`config.mk`:
```
export PLATFORM = asap7
export DESIGN_NAME = cloud_layer
export DESIGN_NICKNAME = d
export VERILOG_FILES = /design/src/rtl/cloud_layer.sv
export SDC_FILE = /design/constraint.sdc
export NUM_CORES = 1
export LEC_CHECK = 0
export BUFFER_PORTS_ARGS = -buffer_cell BUFx2_ASAP7_75t_R
export CORE_ASPECT_RATIO = 1.5
export CORE_MARGIN = 3
export CORE_UTILIZATION = 70
export CORNER = TC
export CTS_CLUSTER_DIAMETER = 30
export CTS_CLUSTER_SIZE = 30
export DETAILED_ROUTE_END_ITERATION = 7
export PLACE_DENSITY = 0.95
export SLEW_MARGIN = 30
export SYNTH_ARGS = -nofsm -noshare
export SYNTH_HDL_FRONTEND = slang
export SYNTH_SLANG_ARGS = --single-unit
```
`constraint.sdc`:
```
# times in ps, capacitances in fF
create_clock -name lcd_pclk -period 2580 [get_ports lcd_pclk]
set_input_delay 516 -clock lcd_pclk [delete_from_list [all_inputs] [get_ports lcd_pclk]]
set_output_delay 516 -clock lcd_pclk [all_outputs]
set_load 5 [all_outputs]
```
`src/rtl/cloud_layer.sv`:
```
// Background cloud renderer: NUM_CLOUDS scrolling sprite channels sharing one
// 1-bpp bitmap, with a registered per-pixel cloud mask for the colour mux.
module cloud_layer #(
   parameter int NUM_CLOUDS = 3,
   parameter int SCREEN_W   = 800,
   parameter int SPR_W      = 100,
   parameter int SPR_H      = 18,
   parameter int BASE_H     = 100,
   parameter int HSTEP      = 4,
   parameter int WAIT_MIN   = 16,
   parameter int WAIT_STEP  = 8
) (
   input  logic                  lcd_pclk,
   input  logic                  rst_n,
   input  logic                  frame_tick,
   input  logic                  clear,
   input  logic                  is_living,
   input  logic [3:0]            move_rate,
   input  logic [4:0]            random_five,
   input  logic [10:0]           pixel_xpos,
   input  logic [10:0]           pixel_ypos,
   output logic                  cloud_draw,
   output logic [NUM_CLOUDS-1:0] active_mask
);

   localparam int OFF_W = $clog2(SCREEN_W + SPR_W + 16);
   localparam int WC_W  = $clog2(WAIT_MIN + 31 * WAIT_STEP + 1);
   localparam int H_W   = $clog2(31 * HSTEP + 1);
   localparam int CW    = 16;
   localparam int ROM_N = SPR_W * SPR_H;
   localparam int IDX_W = $clog2(ROM_N);

   localparam logic [OFF_W-1:0]     OFF_END = OFF_W'(SCREEN_W + SPR_W);
   localparam logic [10:0]          X_END   = 11'(SCREEN_W);
   localparam logic signed [CW-1:0] TOP0    = CW'(BASE_H - SPR_H + 1);
   localparam logic signed [CW-1:0] SW_S    = CW'(SCREEN_W);
   localparam logic signed [CW-1:0] SPW_S   = CW'(SPR_W);
   localparam logic signed [CW-1:0] SPH_S   = CW'(SPR_H);

   typedef enum logic [1:0] {
      IDLE,
      WAIT,
      SCROLL
   } state_e;

   state_e                st_q  [NUM_CLOUDS];
   logic [OFF_W-1:0]      off_q [NUM_CLOUDS];
   logic [WC_W-1:0]       wc_q  [NUM_CLOUDS];
   logic [H_W-1:0]        hgt_q [NUM_CLOUDS];
   logic [NUM_CLOUDS-1:0] acc_q;

   logic [4:0]            sum_d [NUM_CLOUDS];
   logic [OFF_W-1:0]      off_d [NUM_CLOUDS];
   logic signed [CW-1:0]  dx    [NUM_CLOUDS];
   logic signed [CW-1:0]  dy    [NUM_CLOUDS];
   logic [IDX_W-1:0]      idx   [NUM_CLOUDS];
   logic [NUM_CLOUDS-1:0] spawn_oh;
   logic [NUM_CLOUDS-1:0] hit;
   logic [WC_W-1:0]       spawn_wc;
   logic [H_W-1:0]        spawn_h;
   logic [ROM_N-1:0]      rom_flat;
   logic                  upd;

   // Asymmetric puffy outline (left edge tapers faster) with a stippled texture.
   function automatic logic rom_bit(input int r, input int c);
      int mid;
      int lo;
      int hi;
      mid = SPR_H / 2;
      lo  = (r < mid) ? (mid - r) * 5 : 0;
      hi  = (r < mid) ? SPR_W - 1 - (mid - r) * 3 : SPR_W - 1;
      return (c >= lo) && (c <= hi) && (((c + 2 * r) % 11) != 0);
   endfunction

   for (genvar r = 0; r < SPR_H; r++) begin : g_row
      for (genvar c = 0; c < SPR_W; c++) begin : g_col
         assign rom_flat[r*SPR_W+c] = rom_bit(r, c);
      end
   end

   assign upd      = frame_tick & is_living;
   assign spawn_wc = WC_W'(WAIT_MIN) + WC_W'(random_five) * WC_W'(WAIT_STEP);
   assign spawn_h  = H_W'({random_five[0], random_five[1], random_five[2],
                           random_five[3], random_five[4]}) * H_W'(HSTEP);

   always_comb begin
      spawn_oh = '0;
      for (int i = 0; i < NUM_CLOUDS; i++) begin
         if (st_q[i] == IDLE && spawn_oh == '0) spawn_oh[i] = 1'b1;
      end
   end

   always_comb begin
      for (int i = 0; i < NUM_CLOUDS; i++) begin
         sum_d[i] = 5'(acc_q[i]) + 5'(move_rate);
         off_d[i] = off_q[i] + OFF_W'(sum_d[i][4:1]);
         dx[i]    = $signed(CW'(pixel_xpos)) + $signed(CW'(off_q[i])) - SW_S;
         dy[i]    = $signed(CW'(pixel_ypos)) - TOP0 - $signed(CW'(hgt_q[i]));
         idx[i]   = IDX_W'(dy[i] * SPW_S + dx[i]);
         hit[i]   = (st_q[i] == SCROLL) && (pixel_xpos < X_END)
                    && !dx[i][CW-1] && (dx[i] < SPW_S)
                    && !dy[i][CW-1] && (dy[i] < SPH_S)
                    && rom_flat[idx[i]];
      end
   end

   always_ff @(posedge lcd_pclk or negedge rst_n) begin
      if (!rst_n) begin
         for (int i = 0; i < NUM_CLOUDS; i++) begin
            st_q[i]  <= IDLE;
            off_q[i] <= '0;
            wc_q[i]  <= '0;
            hgt_q[i] <= '0;
         end
         acc_q       <= '0;
         active_mask <= '0;
         cloud_draw  <= 1'b0;
      end else begin
         cloud_draw <= ~clear & (|hit);
         if (clear) begin
            for (int i = 0; i < NUM_CLOUDS; i++) begin
               st_q[i]  <= IDLE;
               off_q[i] <= '0;
               wc_q[i]  <= '0;
               hgt_q[i] <= '0;
            end
            acc_q       <= '0;
            active_mask <= '0;
         end else if (upd) begin
            for (int i = 0; i < NUM_CLOUDS; i++) begin
               unique case (st_q[i])
                  IDLE: begin
                     if (spawn_oh[i]) begin
                        st_q[i]  <= WAIT;
                        wc_q[i]  <= spawn_wc;
                        hgt_q[i] <= spawn_h;
                     end
                  end
                  WAIT: begin
                     if (wc_q[i] == '0) begin
                        st_q[i]        <= SCROLL;
                        off_q[i]       <= '0;
                        acc_q[i]       <= 1'b0;
                        active_mask[i] <= 1'b1;
                     end else begin
                        wc_q[i] <= wc_q[i] - WC_W'(1);
                     end
                  end
                  SCROLL: begin
                     if (off_d[i] >= OFF_END) begin
                        st_q[i]        <= IDLE;
                        off_q[i]       <= '0;
                        acc_q[i]       <= 1'b0;
                        active_mask[i] <= 1'b0;
                     end else begin
                        off_q[i] <= off_d[i];
                        acc_q[i] <= sum_d[i][0];
                     end
                  end
                  default: begin
                     st_q[i]        <= IDLE;
                     active_mask[i] <= 1'b0;
                  end
               endcase
            end
         end
      end
   end

endmodule
```
==> metrics.md, run 1 <==
| Metric | Value |
|---|---|
| First-pass GRT wire length | 8220 um |
| Nets | 2006 |
| Cells after Synth | 1881 |
| Slew Limit Headroom | 32.8% |
| Status | complete, no violations |
| M4 wire length | 636 um |
| # rows | 78 |
| Die width | 20.4 um |
| Initial DRC count | 549 |
| Period utilization | 57.6% |
| Setup Skew | 5.54 ps |
| Ys Warns | 1 |
| Number of gates resized after cts | 0 |
| Routed via count | 18600 |
| Synth unique cells | 48 |
| Maximum clock frequency | 0.672 GHz |
| PD cells | 3150 mW/mm^2 |
| Fin cells | 2075 |
| Largest net degree at the start of global routing | 68 |
| DR WL/cell | 2.57 um |
| Post-Route WL | 5330 um |
| RSZ-0062 raised after global routing | false |
| Post-route ant nets | 0 |
| Final Setup Violations | 0 |
| CTS max path bufs | 2 |
| Critical Path RT | 2645 ps |
| Ant diodes | 0 |
| Ratio of cells with drive above 1 in the final layout | 30.0% |
| Clock sinks | 85 |
| Static Leak | 160 nW |
| TNS Setup | 0 ps |
| Via density | 8.96 |
| Main synth FF type | DFFASRHQNx1 |
| Actual slew at the worst max-slew pin | 215 ps |
| TritonCTS clock tree | done |
| Gpl congestion | 0.659 |
| DRC | 0 |
| Post-DP HPWL | 4290 um |
| Htree depth | 3 |
| Final Hold Fails | 0 |
| # IOs | 40 |
| CP Capture Type | flop |
| Ys async rst share | 100% |
| Vias in the first global route | 16700 |
| Overflow after GRT | 0 |
| Worst skew pair latency | 70 ps |
| M2 Wirelength | 1340 um |
| Placed Cells | 2057 |
| Crit-path max FO | 27 |
| Clk root buf | BUFx4 |
| Nature of the critical path startpoint | primary input |
| Total global-route track usage | 10.9% |
| PortBufs | 39 |
| Max IR drop VDD | 1.68 mV |
| Area growth from synthesis to layout | 2.65% |
| Hold WS | 57.2 ps |
| Core area | 301 sq um |
| Post-CTS Hold Fix Bufs | 0 |
| CP Class | primary input to flop |
| Fin crit period | 1487 ps |
| First-pass detailed-route iteration total | 4 |
| M3 routed WL | 3070 um |
| Die Y-Extent | 27.6 um |
| Die area | 561 sq um |
| Most common cell after layout, fill and taps aside | INVx1 |
| Arrival time at the worst endpoint | 1552 ps |
| Synth Register Bits | 85 |
| Initial Utilization | 72.0% |
| Post-CTS Setup Bufs | 0 |
| Clk slew on worst S/H paths | 27 ps |
| Synthesized cell area | 217 sq um |
| Worst Hold Class | flop to flop |
| Most frequent cells in the layout | INVx1 (201), AO21x1 (169), AND3x1 (135), XNOR2x2 (107) |
| Final Max Tran Viols | 0 |
| TritonCTS Buffers | 9 |
| Register area share after synthesis | 14.9% |
| Max_cap viols | 0 |
| Avg Inst Size Synth | 0.115 sq um |
[worst paths after layout]
kind / cells after the start / slack [ps] / end / startpoint
setup / recovery: 20 / 1093 / cloud_draw$_DFF_PN0_ / pixel_ypos[0]
hold / removal: 1 / 57 / active_mask[2]$_DFFE_PN0P_ / active_mask[2]$_DFFE_PN0P_
setup reg to reg: 22 / 1612 / cloud_draw$_DFF_PN0_ / off_q[1]$_DFFE_PN0P_
hold reg to reg: 1 / 57 / active_mask[2]$_DFFE_PN0P_ / active_mask[2]$_DFFE_PN0P_
max in group asynchronous: 4 / 1991 / st_q[5]$_DFFE_PN0P_ / rst_n
min in group asynchronous: 1 / 442 / off_q[15]$_DFFE_PN0P_ / rst_n
[power by group]
part	internal, W	switching (W)
logic	0.000296	0.000326
registers	0.0000400	0.0000138
clock network	0.00000952	0.0000152
total	0.000345	0.000355
[cell families (layout without fill, tap and decap cells)]
group / after synthesis / after routing / share of synthesized area [%]
AOI/OAI and AO/OA: 585 / 585 / 31.2
xor gates and xnor gates: 156 / 156 / 11.6
adders and majority gates: 69 / 69 / 6.06
buffers and inverters: 325 / 279 / 8.46
DFF: 85 / 85 / 14.9
other: 1 / 85 / 0.0202
and+or+nand+nor: 660 / 660 / 27.8
[metrics by stage]
stage / setup slack [ps] / power (W) / util [%] / area [sq um]
4_1_cts: 1097 / 0.000689 / 73.7 / 222
3_3_place_gp: 1002 / 0.000652 / 72.9 / 220
5_1_grt: 1066 / 0.000721 / 73.9 / 223
6_report: 1093 / 0.000700 / 73.9 / 223
2_1_floorplan: 1182 / 0.000609 / - / 221
3_5_place_dp: 1025 / 0.000664 / 73.0 / 220
[per-layer routing]
metal	up-vias	global-route usage, %	share of wire, %
M1	6563	-	-
M2	9871	20.0	25
M3	1890	26.4	58
M4	267	1.90	12
M5	4	3.75	5.0
M6	0	0	0.11
M7	-	0	0
[synth_stat cells (all sizes together), types with 14 or more instances]
library cell	count	area [sq um]
NAND2	99	8.72
DFFASRHQN	85	32.2
AOI21	29	3.38
AND4	39	3.98
XOR2	43	6.90
OR2	40	3.50
OAI21	75	8.75
AND5	14	1.63
OA211	66	7.70
XNOR2	113	18.2
OR3	108	9.48
AO21	169	14.8
AND3	135	11.8
OR4	37	3.78
AOI211	24	4.20
AND2	110	9.86
AO221	26	3.79
FA	56	11.4
INV	205	9.03
BUF	120	9.33
OA21	87	8.88
AO32	45	5.25
NOR2	63	5.51
[area by class of cell]
| class | instances | area [sq um] |
|---|---|---|
| timing repair buffer | 58 | 4.93 |
| clock buffer | 11 | 1.20 |
| multi-input combinational | 1470 | 166 |
| fill | 1354 | 78.7 |
| inverter | 205 | 9.03 |
| tie | 85 | 3.72 |
| tap | 156 | 4.55 |
| clock inverter | 5 | 0.729 |
| sequential | 85 | 32.2 |
[critical path, stage by stage]
cell,delay (ps)
BUFx2,60
AOI211x1,97
XNOR2x2,53
INVx1,24
FAx1,144
INVx1,74
FAx1,60
INVx1,21
FAx1,27
INVx1,19
FAx1,140
INVx1,74
OAI21x1,29
OAI22x1,25
AOI211x1,27
OA21x2,29
OR3x1,28
AO32x1,34
AO32x1,36
AO31x2,23
[state kept, by name, summed over array words and instances (netlist names)]
register	count
acc_q	3
active_mask	3
st_q	6
off_q	30
hgt_q	15
cloud_draw	1
wc_q	27
Power figures use the tool's default switching activity.
==> inputs of run 2 (changes only) <==
--- a/config.mk
+++ b/config.mk
@@ -8,12 +8,12 @@
 export BUFFER_PORTS_ARGS = -buffer_cell BUFx2_ASAP7_75t_R
 export CORE_ASPECT_RATIO = 1.5
 export CORE_MARGIN = 3
-export CORE_UTILIZATION = 70
+export CORE_UTILIZATION = 58
 export CORNER = TC
 export CTS_CLUSTER_DIAMETER = 30
 export CTS_CLUSTER_SIZE = 30
 export DETAILED_ROUTE_END_ITERATION = 7
-export PLACE_DENSITY = 0.95
+export PLACE_DENSITY = 0.87
 export SLEW_MARGIN = 30
 export SYNTH_ARGS = -nofsm -noshare
 export SYNTH_HDL_FRONTEND = slang
==> constraint.sdc (replaced) <==
# times in ps, capacitances in fF
create_clock -name lcd_pclk -period 1263 [get_ports lcd_pclk]
set_input_delay 252.6 -clock lcd_pclk [delete_from_list [all_inputs] [get_ports lcd_pclk]]
set_output_delay 252.6 -clock lcd_pclk [all_outputs]
set_load 5 [all_outputs]
==> run 2 against run 1 <==
Non-clock buffer count rose by 12. Hold slack lost 0.93 ps. Critical path depth grew 6. Utilization down 12 points. Combinational power is 100% higher. Power increased by 110%. Clock power rose by 150%. Setup slack got worse by 990 ps. Sequential power rose by 100%. Largest cell class unchanged.
==> metrics.md, run 2 (synthesized netlist as in run 1, its figures left out) <==
| Metric | Value |
|---|---|
| Status | complete, no violations |
| Largest net degree at the start of global routing | 49 |
| Initial DRC count | 612 |
| Reg-to-reg slack, setup | 324 ps |
| # rows | 86 |
| TNS Setup | 0 ps |
| Ant diodes | 0 |
| Hold WS | 56.2 ps |
| Die width | 21.8 um |
| Number of gates resized after cts | 0 |
| Setup Skew | 5.09 ps |
| Nature of the critical path startpoint | primary input |
| Max_cap viols | 0 |
| First-pass GRT wire length | 8070 um |
| Switching Share | 49.7% |
| Largest register FFs | 30 |
| Area growth from synthesis to layout | 3.48% |
| Routed via count | 18100 |
| Fillers | 1846 |
| Post-CTS Setup Bufs | 0 |
| Most frequent cells in the layout | INVx1 (201), AO21x1 (169), AND3x1 (135), XNOR2x2 (107) |
| Worst setup path start | pixel_ypos[2] |
| Slew Limit Headroom | 42.9% |
| Via density | 8.61 |
| TritonCTS clock tree | done |
| Post-Route WL | 5180 um |
| Die Y-Extent | 29.7 um |
| Period utilization | 91.9% |
| Worst reg2reg path depth | 19 |
| Post-DP HPWL | 4230 um |
| Actual slew at the worst max-slew pin | 183 ps |
| Critical Path RT | 1315 ps |
| Nets | 2018 |
| Hold path depth | 1 |
| R2R Path Start | off_q[11]$_DFFE_PN0P_ |
| Largest Register | off_q |
| PD cells | 6440 mW/mm^2 |
| Fin crit period | 1160 ps |
| Post-DP Area | 222 sq um |
| Initial Utilization | 59.5% |
| CP endpoint | cloud_draw$_DFF_PN0_ |
| # IOs | 40 |
| Total global-route track usage | 9.18% |
| CP Class | primary input to flop |
| Crit-path max FO | 14 |
| Most common cell after layout, fill and taps aside | INVx1 |
| DRC | 0 |
| Worst Hold Class | flop to flop |
| Pint | 0.000726 W |
| Ratio of cells with drive above 1 in the final layout | 30.4% |
| CTS max path bufs | 2 |
| Overflow after GRT | 0 |
| Gpl congestion | 0.590 |
| Arrival time at the worst endpoint | 1212 ps |
| CP Capture Type | flop |
| Biggest regs | off_q x30, wc_q x27, hgt_q x15 |
| Core area | 365 sq um |
| Combinational Power Share | 88.1% |
| Hold Crit Start | acc_q[2]$_DFFE_PN0P_ |
| Clk slew on worst S/H paths | 17 ps |
| TritonCTS Buffers | 9 |
| Max IR drop VDD | 4.30 mV |
| Crit Reg-Reg Endpoint | cloud_draw$_DFF_PN0_ |
| Post-CTS Hold Fix Bufs | 0 |
| Htree depth | 3 |
| First-pass detailed-route iteration total | 5 |
| Final Max Tran Viols | 0 |
| Clock sinks | 85 |
| Finished Cell Area | 224 sq um |
| Die area | 647 sq um |
| Sequential share of power | 7.6% |
| Clk root buf | BUFx8 |
| Final Hold Fails | 0 |
| Maximum clock frequency | 0.862 GHz |
| P_sw | 0.000718 W |
| Vias in the first global route | 16500 |
| Worst skew pair latency | 58 ps |
| Static Leak | 161 nW |
| Clock network power share | 4.3% |
| DR WL/cell | 2.46 um |
| PortBufs | 39 |
| RSZ-0062 raised after global routing | false |
| Final Setup Violations | 0 |
| Post-route ant nets | 0 |
-- run 2: changes by cell type in the layout (fill, tap and decap cells not counted), sizes merged --
cell  before  now
BUF       69   81
-- run 2: final cells by class --
cell class                      count  area, sq um  area share, %
Multi-Input combinational cell   1470          166           74.1
Sequential cell                    85         32.2           14.4
Inverter                          205         9.03           4.02
Timing Repair Buffer               70         5.64           2.51
Tap cell                          172         5.02           2.23
Tie cell                           85         3.72           1.66
Clock buffer                       11         1.82          0.812
Clock inverter                      5        0.729          0.325
-- run 2: worst max-delay path, stage by stage --
cell and delay (ps):
BUFx2 34, AOI211x1 74, XNOR2x2 51, INVx1 21
FAx1 28, INVx1 19, FAx1 23, INVx1 19
FAx1 56, INVx1 26, FAx1 78, XNOR2x2 51
FAx1 23, INVx1 19, FAx1 68, FAx1 41
XNOR2x2 44, XNOR2x2 29, XNOR2x2 35, XNOR2x2 29
XNOR2x2 36, OR2x2 25, OA211x2 35, AO32x1 30
AO32x1 36, AO31x2 23
-- run 2: metrics by stage --
stage | utilization, % | worst slack (ps) | power, W | std cells
global placement | 60.7 | 58.7 | 0.00135 | 2081
detailed placement | 60.7 | 46.5 | 0.00137 | 2085
global route | 61.5 | 71.8 | 0.00149 | 2103
floorplan | - | 128 | 0.00124 | 1965
finish | 61.5 | 103 | 0.00144 | 2103
CTS | 61.4 | 109 | 0.00143 | 2101
-- run 2: power by group through the flow --
stage          clock network [W]  registers [W]  logic [W]
2_1_floorplan                  0      0.0000975    0.00115
3_3_place_gp                   0       0.000110    0.00124
3_5_place_dp                   0       0.000111    0.00126
4_1_cts                0.0000624       0.000109    0.00126
5_1_grt                0.0000650       0.000111    0.00132
6_report               0.0000617       0.000110    0.00127
-- run 2: metal layers --
layer / share of wire, % / up-vias / track usage (%) / wire length [um]
M4: 10 / 153 / 1.58 / 530
M2: 28 / 9967 / 17.0 / 1450
M6: 0 / 0 / 0 / 0
M3: 58 / 1400 / 22.4 / 2990
M1: - / 6591 / - / -
M7: 0 / - / 0 / 0
M5: 4.1 / 0 / 2.71 / 210
-- run 2: worst min-delay path by stage --
stage               slack, ps              endpoint
finish                     56  acc_q[2]$_DFFE_PN0P_
global route               57  acc_q[2]$_DFFE_PN0P_
CTS                        57  acc_q[2]$_DFFE_PN0P_
detailed placement         57  acc_q[2]$_DFFE_PN0P_
global placement           56  acc_q[2]$_DFFE_PN0P_
floorplan                  55  acc_q[2]$_DFFE_PN0P_
==> inputs of run 3 (changes only) <==
--- a/config.mk
+++ b/config.mk
@@ -6,11 +6,11 @@
 export NUM_CORES = 1
 export LEC_CHECK = 0
 export BUFFER_PORTS_ARGS = -buffer_cell BUFx2_ASAP7_75t_R
-export CORE_ASPECT_RATIO = 1.5
+export CORE_ASPECT_RATIO = 2
 export CORE_MARGIN = 3
 export CORE_UTILIZATION = 58
 export CORNER = TC
-export CTS_CLUSTER_DIAMETER = 30
+export CTS_CLUSTER_DIAMETER = 10
 export CTS_CLUSTER_SIZE = 30
 export DETAILED_ROUTE_END_ITERATION = 7
 export PLACE_DENSITY = 0.87
==> run 3 against run 2 <==
Final area up 0.42%. Sequential cell count unchanged. Critical path depth did not move. Critical endpoint unchanged. Utilization fell by 0.17 points. Setup slack lost 12 ps. Highest routed layer unchanged. First-iteration DRC count is 27% lower. Die area increased by 1.4%. Hold slack worse by 0.41 ps. Sequential power is essentially flat. Clock skew increased by 0.19 ps. Maximum frequency fell by 1.0%.
==> metrics.md, run 3 (synthesized netlist as in run 1, its figures left out) <==
| Metric | Value |
|---|---|
| Maximum clock frequency | 0.853 GHz |
| Post-DP HPWL | 4770 um |
| Clock network power share | 4.2% |
| Fillers | 1787 |
| Pint | 0.000722 W |
| Largest net degree at the start of global routing | 56 |
| Nets | 2017 |
| Gpl congestion | 0.646 |
| Ant diodes | 0 |
| Period utilization | 92.8% |
| Setup Skew | 5.28 ps |
| CTS max path bufs | 2 |
| PD cells | 6480 mW/mm^2 |
| Largest register FFs | 30 |
| Worst skew pair latency | 59 ps |
| Max_cap viols | 0 |
| Worst Hold Class | flop to flop |
| # rows | 100 |
| Final Max Tran Viols | 0 |
| Initial Utilization | 59.0% |
| CP Capture Type | flop |
| Die area | 656 sq um |
| Nature of the critical path startpoint | primary input |
| Die width | 19.7 um |
| Clk slew on worst S/H paths | 20 ps |
| Critical Path RT | 1316 ps |
| Biggest regs | off_q x30, wc_q x27, hgt_q x15 |
| Final Hold Fails | 0 |
| Crit-path max FO | 14 |
| Post-CTS Setup Bufs | 0 |
| Post-CTS Hold Fix Bufs | 0 |
| Clk root buf | BUFx8 |
| Clock sinks | 85 |
| Vias in the first global route | 16700 |
| Sequential share of power | 7.5% |
| Status | complete, no violations |
| Power Total | 0.00146 W |
| Actual slew at the worst max-slew pin | 215 ps |
| Htree depth | 3 |
| # IOs | 40 |
| Static Leak | 161 nW |
| Total global-route track usage | 9.94% |
| Area growth from synthesis to layout | 3.91% |
| PortBufs | 39 |
| CP Class | primary input to flop |
| Routed via count | 18400 |
| Initial DRC count | 448 |
| First-pass detailed-route iteration total | 4 |
| Combinational Power Share | 88.3% |
| Slew Limit Headroom | 32.9% |
| Final Setup Violations | 0 |
| TritonCTS Buffers | 9 |
| Post-route ant nets | 0 |
| TritonCTS clock tree | done |
| Switching Share | 50.5% |
| Arrival time at the worst endpoint | 1225 ps |
| Overflow after GRT | 0 |
| Core area | 367 sq um |
| FF/Latch Area | 32.2 sq um |
| DRC | 0 |
| Number of gates resized after cts | 0 |
| TNS Setup | 0 ps |
| First-pass GRT wire length | 8520 um |
| Largest Register | off_q |
| Via density | 8.62 |
| Fin crit period | 1172 ps |
| Most frequent cells in the layout | INVx1 (201), AO21x1 (169), AND3x1 (135), XNOR2x2 (107) |
| DR WL/cell | 2.65 um |
| Ratio of cells with drive above 1 in the final layout | 30.4% |
| Area of the multi-input gates | 166 sq um |
| Die Y-Extent | 33.4 um |
| Post-Route WL | 5650 um |
| P_sw | 0.000738 W |
| Max IR drop VDD | 3.33 mV |
| RSZ-0062 raised after global routing | false |
| Most common cell after layout, fill and taps aside | INVx1 |
==> run 3: cell types whose count changed in the layout (fill, tap and decap cells not counted), sizes merged <==
cell     change
CKINVDC      +2
BUF          -3
==> run 3: cell type report <==
| type | count | area share (%) |
|---|---|---|
| Tie cell | 85 | 1.65 |
| Multi-Input combinational cell | 1470 | 73.8 |
| Tap cell | 200 | 2.59 |
| Inverter | 205 | 4.00 |
| Timing Repair Buffer | 69 | 2.41 |
| Sequential cell | 85 | 14.3 |
| Clock inverter | 7 | 0.582 |
| Clock buffer | 9 | 0.699 |
==> run 3: through the flow <==
step	area [sq um]	instances	hold WS, ps	util [%]	setup WS (ps)
5_1_grt	225	2130	58.3	61.4	67.7
3_5_place_dp	223	2114	56.4	60.6	37.3
6_report	225	2130	55.8	61.4	91.1
4_1_cts	225	2130	55.9	61.4	99.7
2_1_floorplan	221	1965	54.8	-	128
3_3_place_gp	222	2110	55.9	60.5	68.0
==> run 3: worst paths after layout <==
path / endpoint / slack [ps] / cells past startpoint / from
max: cloud_draw$_DFF_PN0_ / 91 / 26 / pixel_ypos[2]
min: acc_q[2]$_DFFE_PN0P_ / 56 / 1 / acc_q[2]$_DFFE_PN0P_
max reg2reg: cloud_draw$_DFF_PN0_ / 318 / 23 / hgt_q[16]$_DFFE_PN0P_
min reg2reg: acc_q[2]$_DFFE_PN0P_ / 56 / 1 / acc_q[2]$_DFFE_PN0P_
max in group asynchronous: hgt_q[19]$_DFFE_PN0P_ / 914 / 2 / rst_n
min in group asynchronous: off_q[14]$_DFFE_PN0P_ / 199 / 1 / rst_n
==> run 3: per-layer routing <==
| metal | share of wire [%] | GRT usage (%) | vias to the layer above | wire length, um |
|---|---|---|---|---|
| M1 | - | - | 6586 | - |
| M4 | 9.0 | 2.03 | 271 | 510 |
| M5 | 8.2 | 5.24 | 0 | 462 |
| M6 | 0 | 0 | 0 | 0 |
| M3 | 60 | 25.4 | 1526 | 3370 |
| M7 | 0 | 0 | - | 0 |
| M2 | 23 | 14.7 | 9976 | 1310 |
==> run 3: critical path, stage by stage <==
cell	delay [ps]
BUFx2	34
AOI21x1	33
XNOR2x2	44
INVx1	25
FAx1	65
INVx1	29
FAx1	105
INVx1	76
OR4x1	33
AND4x1	30
OA211x2	35
OR3x1	25
AND4x1	41
NOR2x1	20
FAx1	46
INVx1	20
FAx1	24
XNOR2x2	33
XNOR2x2	35
XNOR2x2	29
XNOR2x2	35
XNOR2x2	30
XNOR2x1	22
XNOR2x2	40
OR4x1	36
AO31x2	21
==> run 3: power groups by stage <==
stage	Combinational, W	Sequential, W	Clock (W)
finish	0.00129	0.000110	0.0000610
global route	0.00133	0.000111	0.0000633
CTS	0.00127	0.000109	0.0000610
detailed placement	0.00127	0.000111	0
global placement	0.00125	0.000110	0
floorplan	0.00115	0.0000975	0
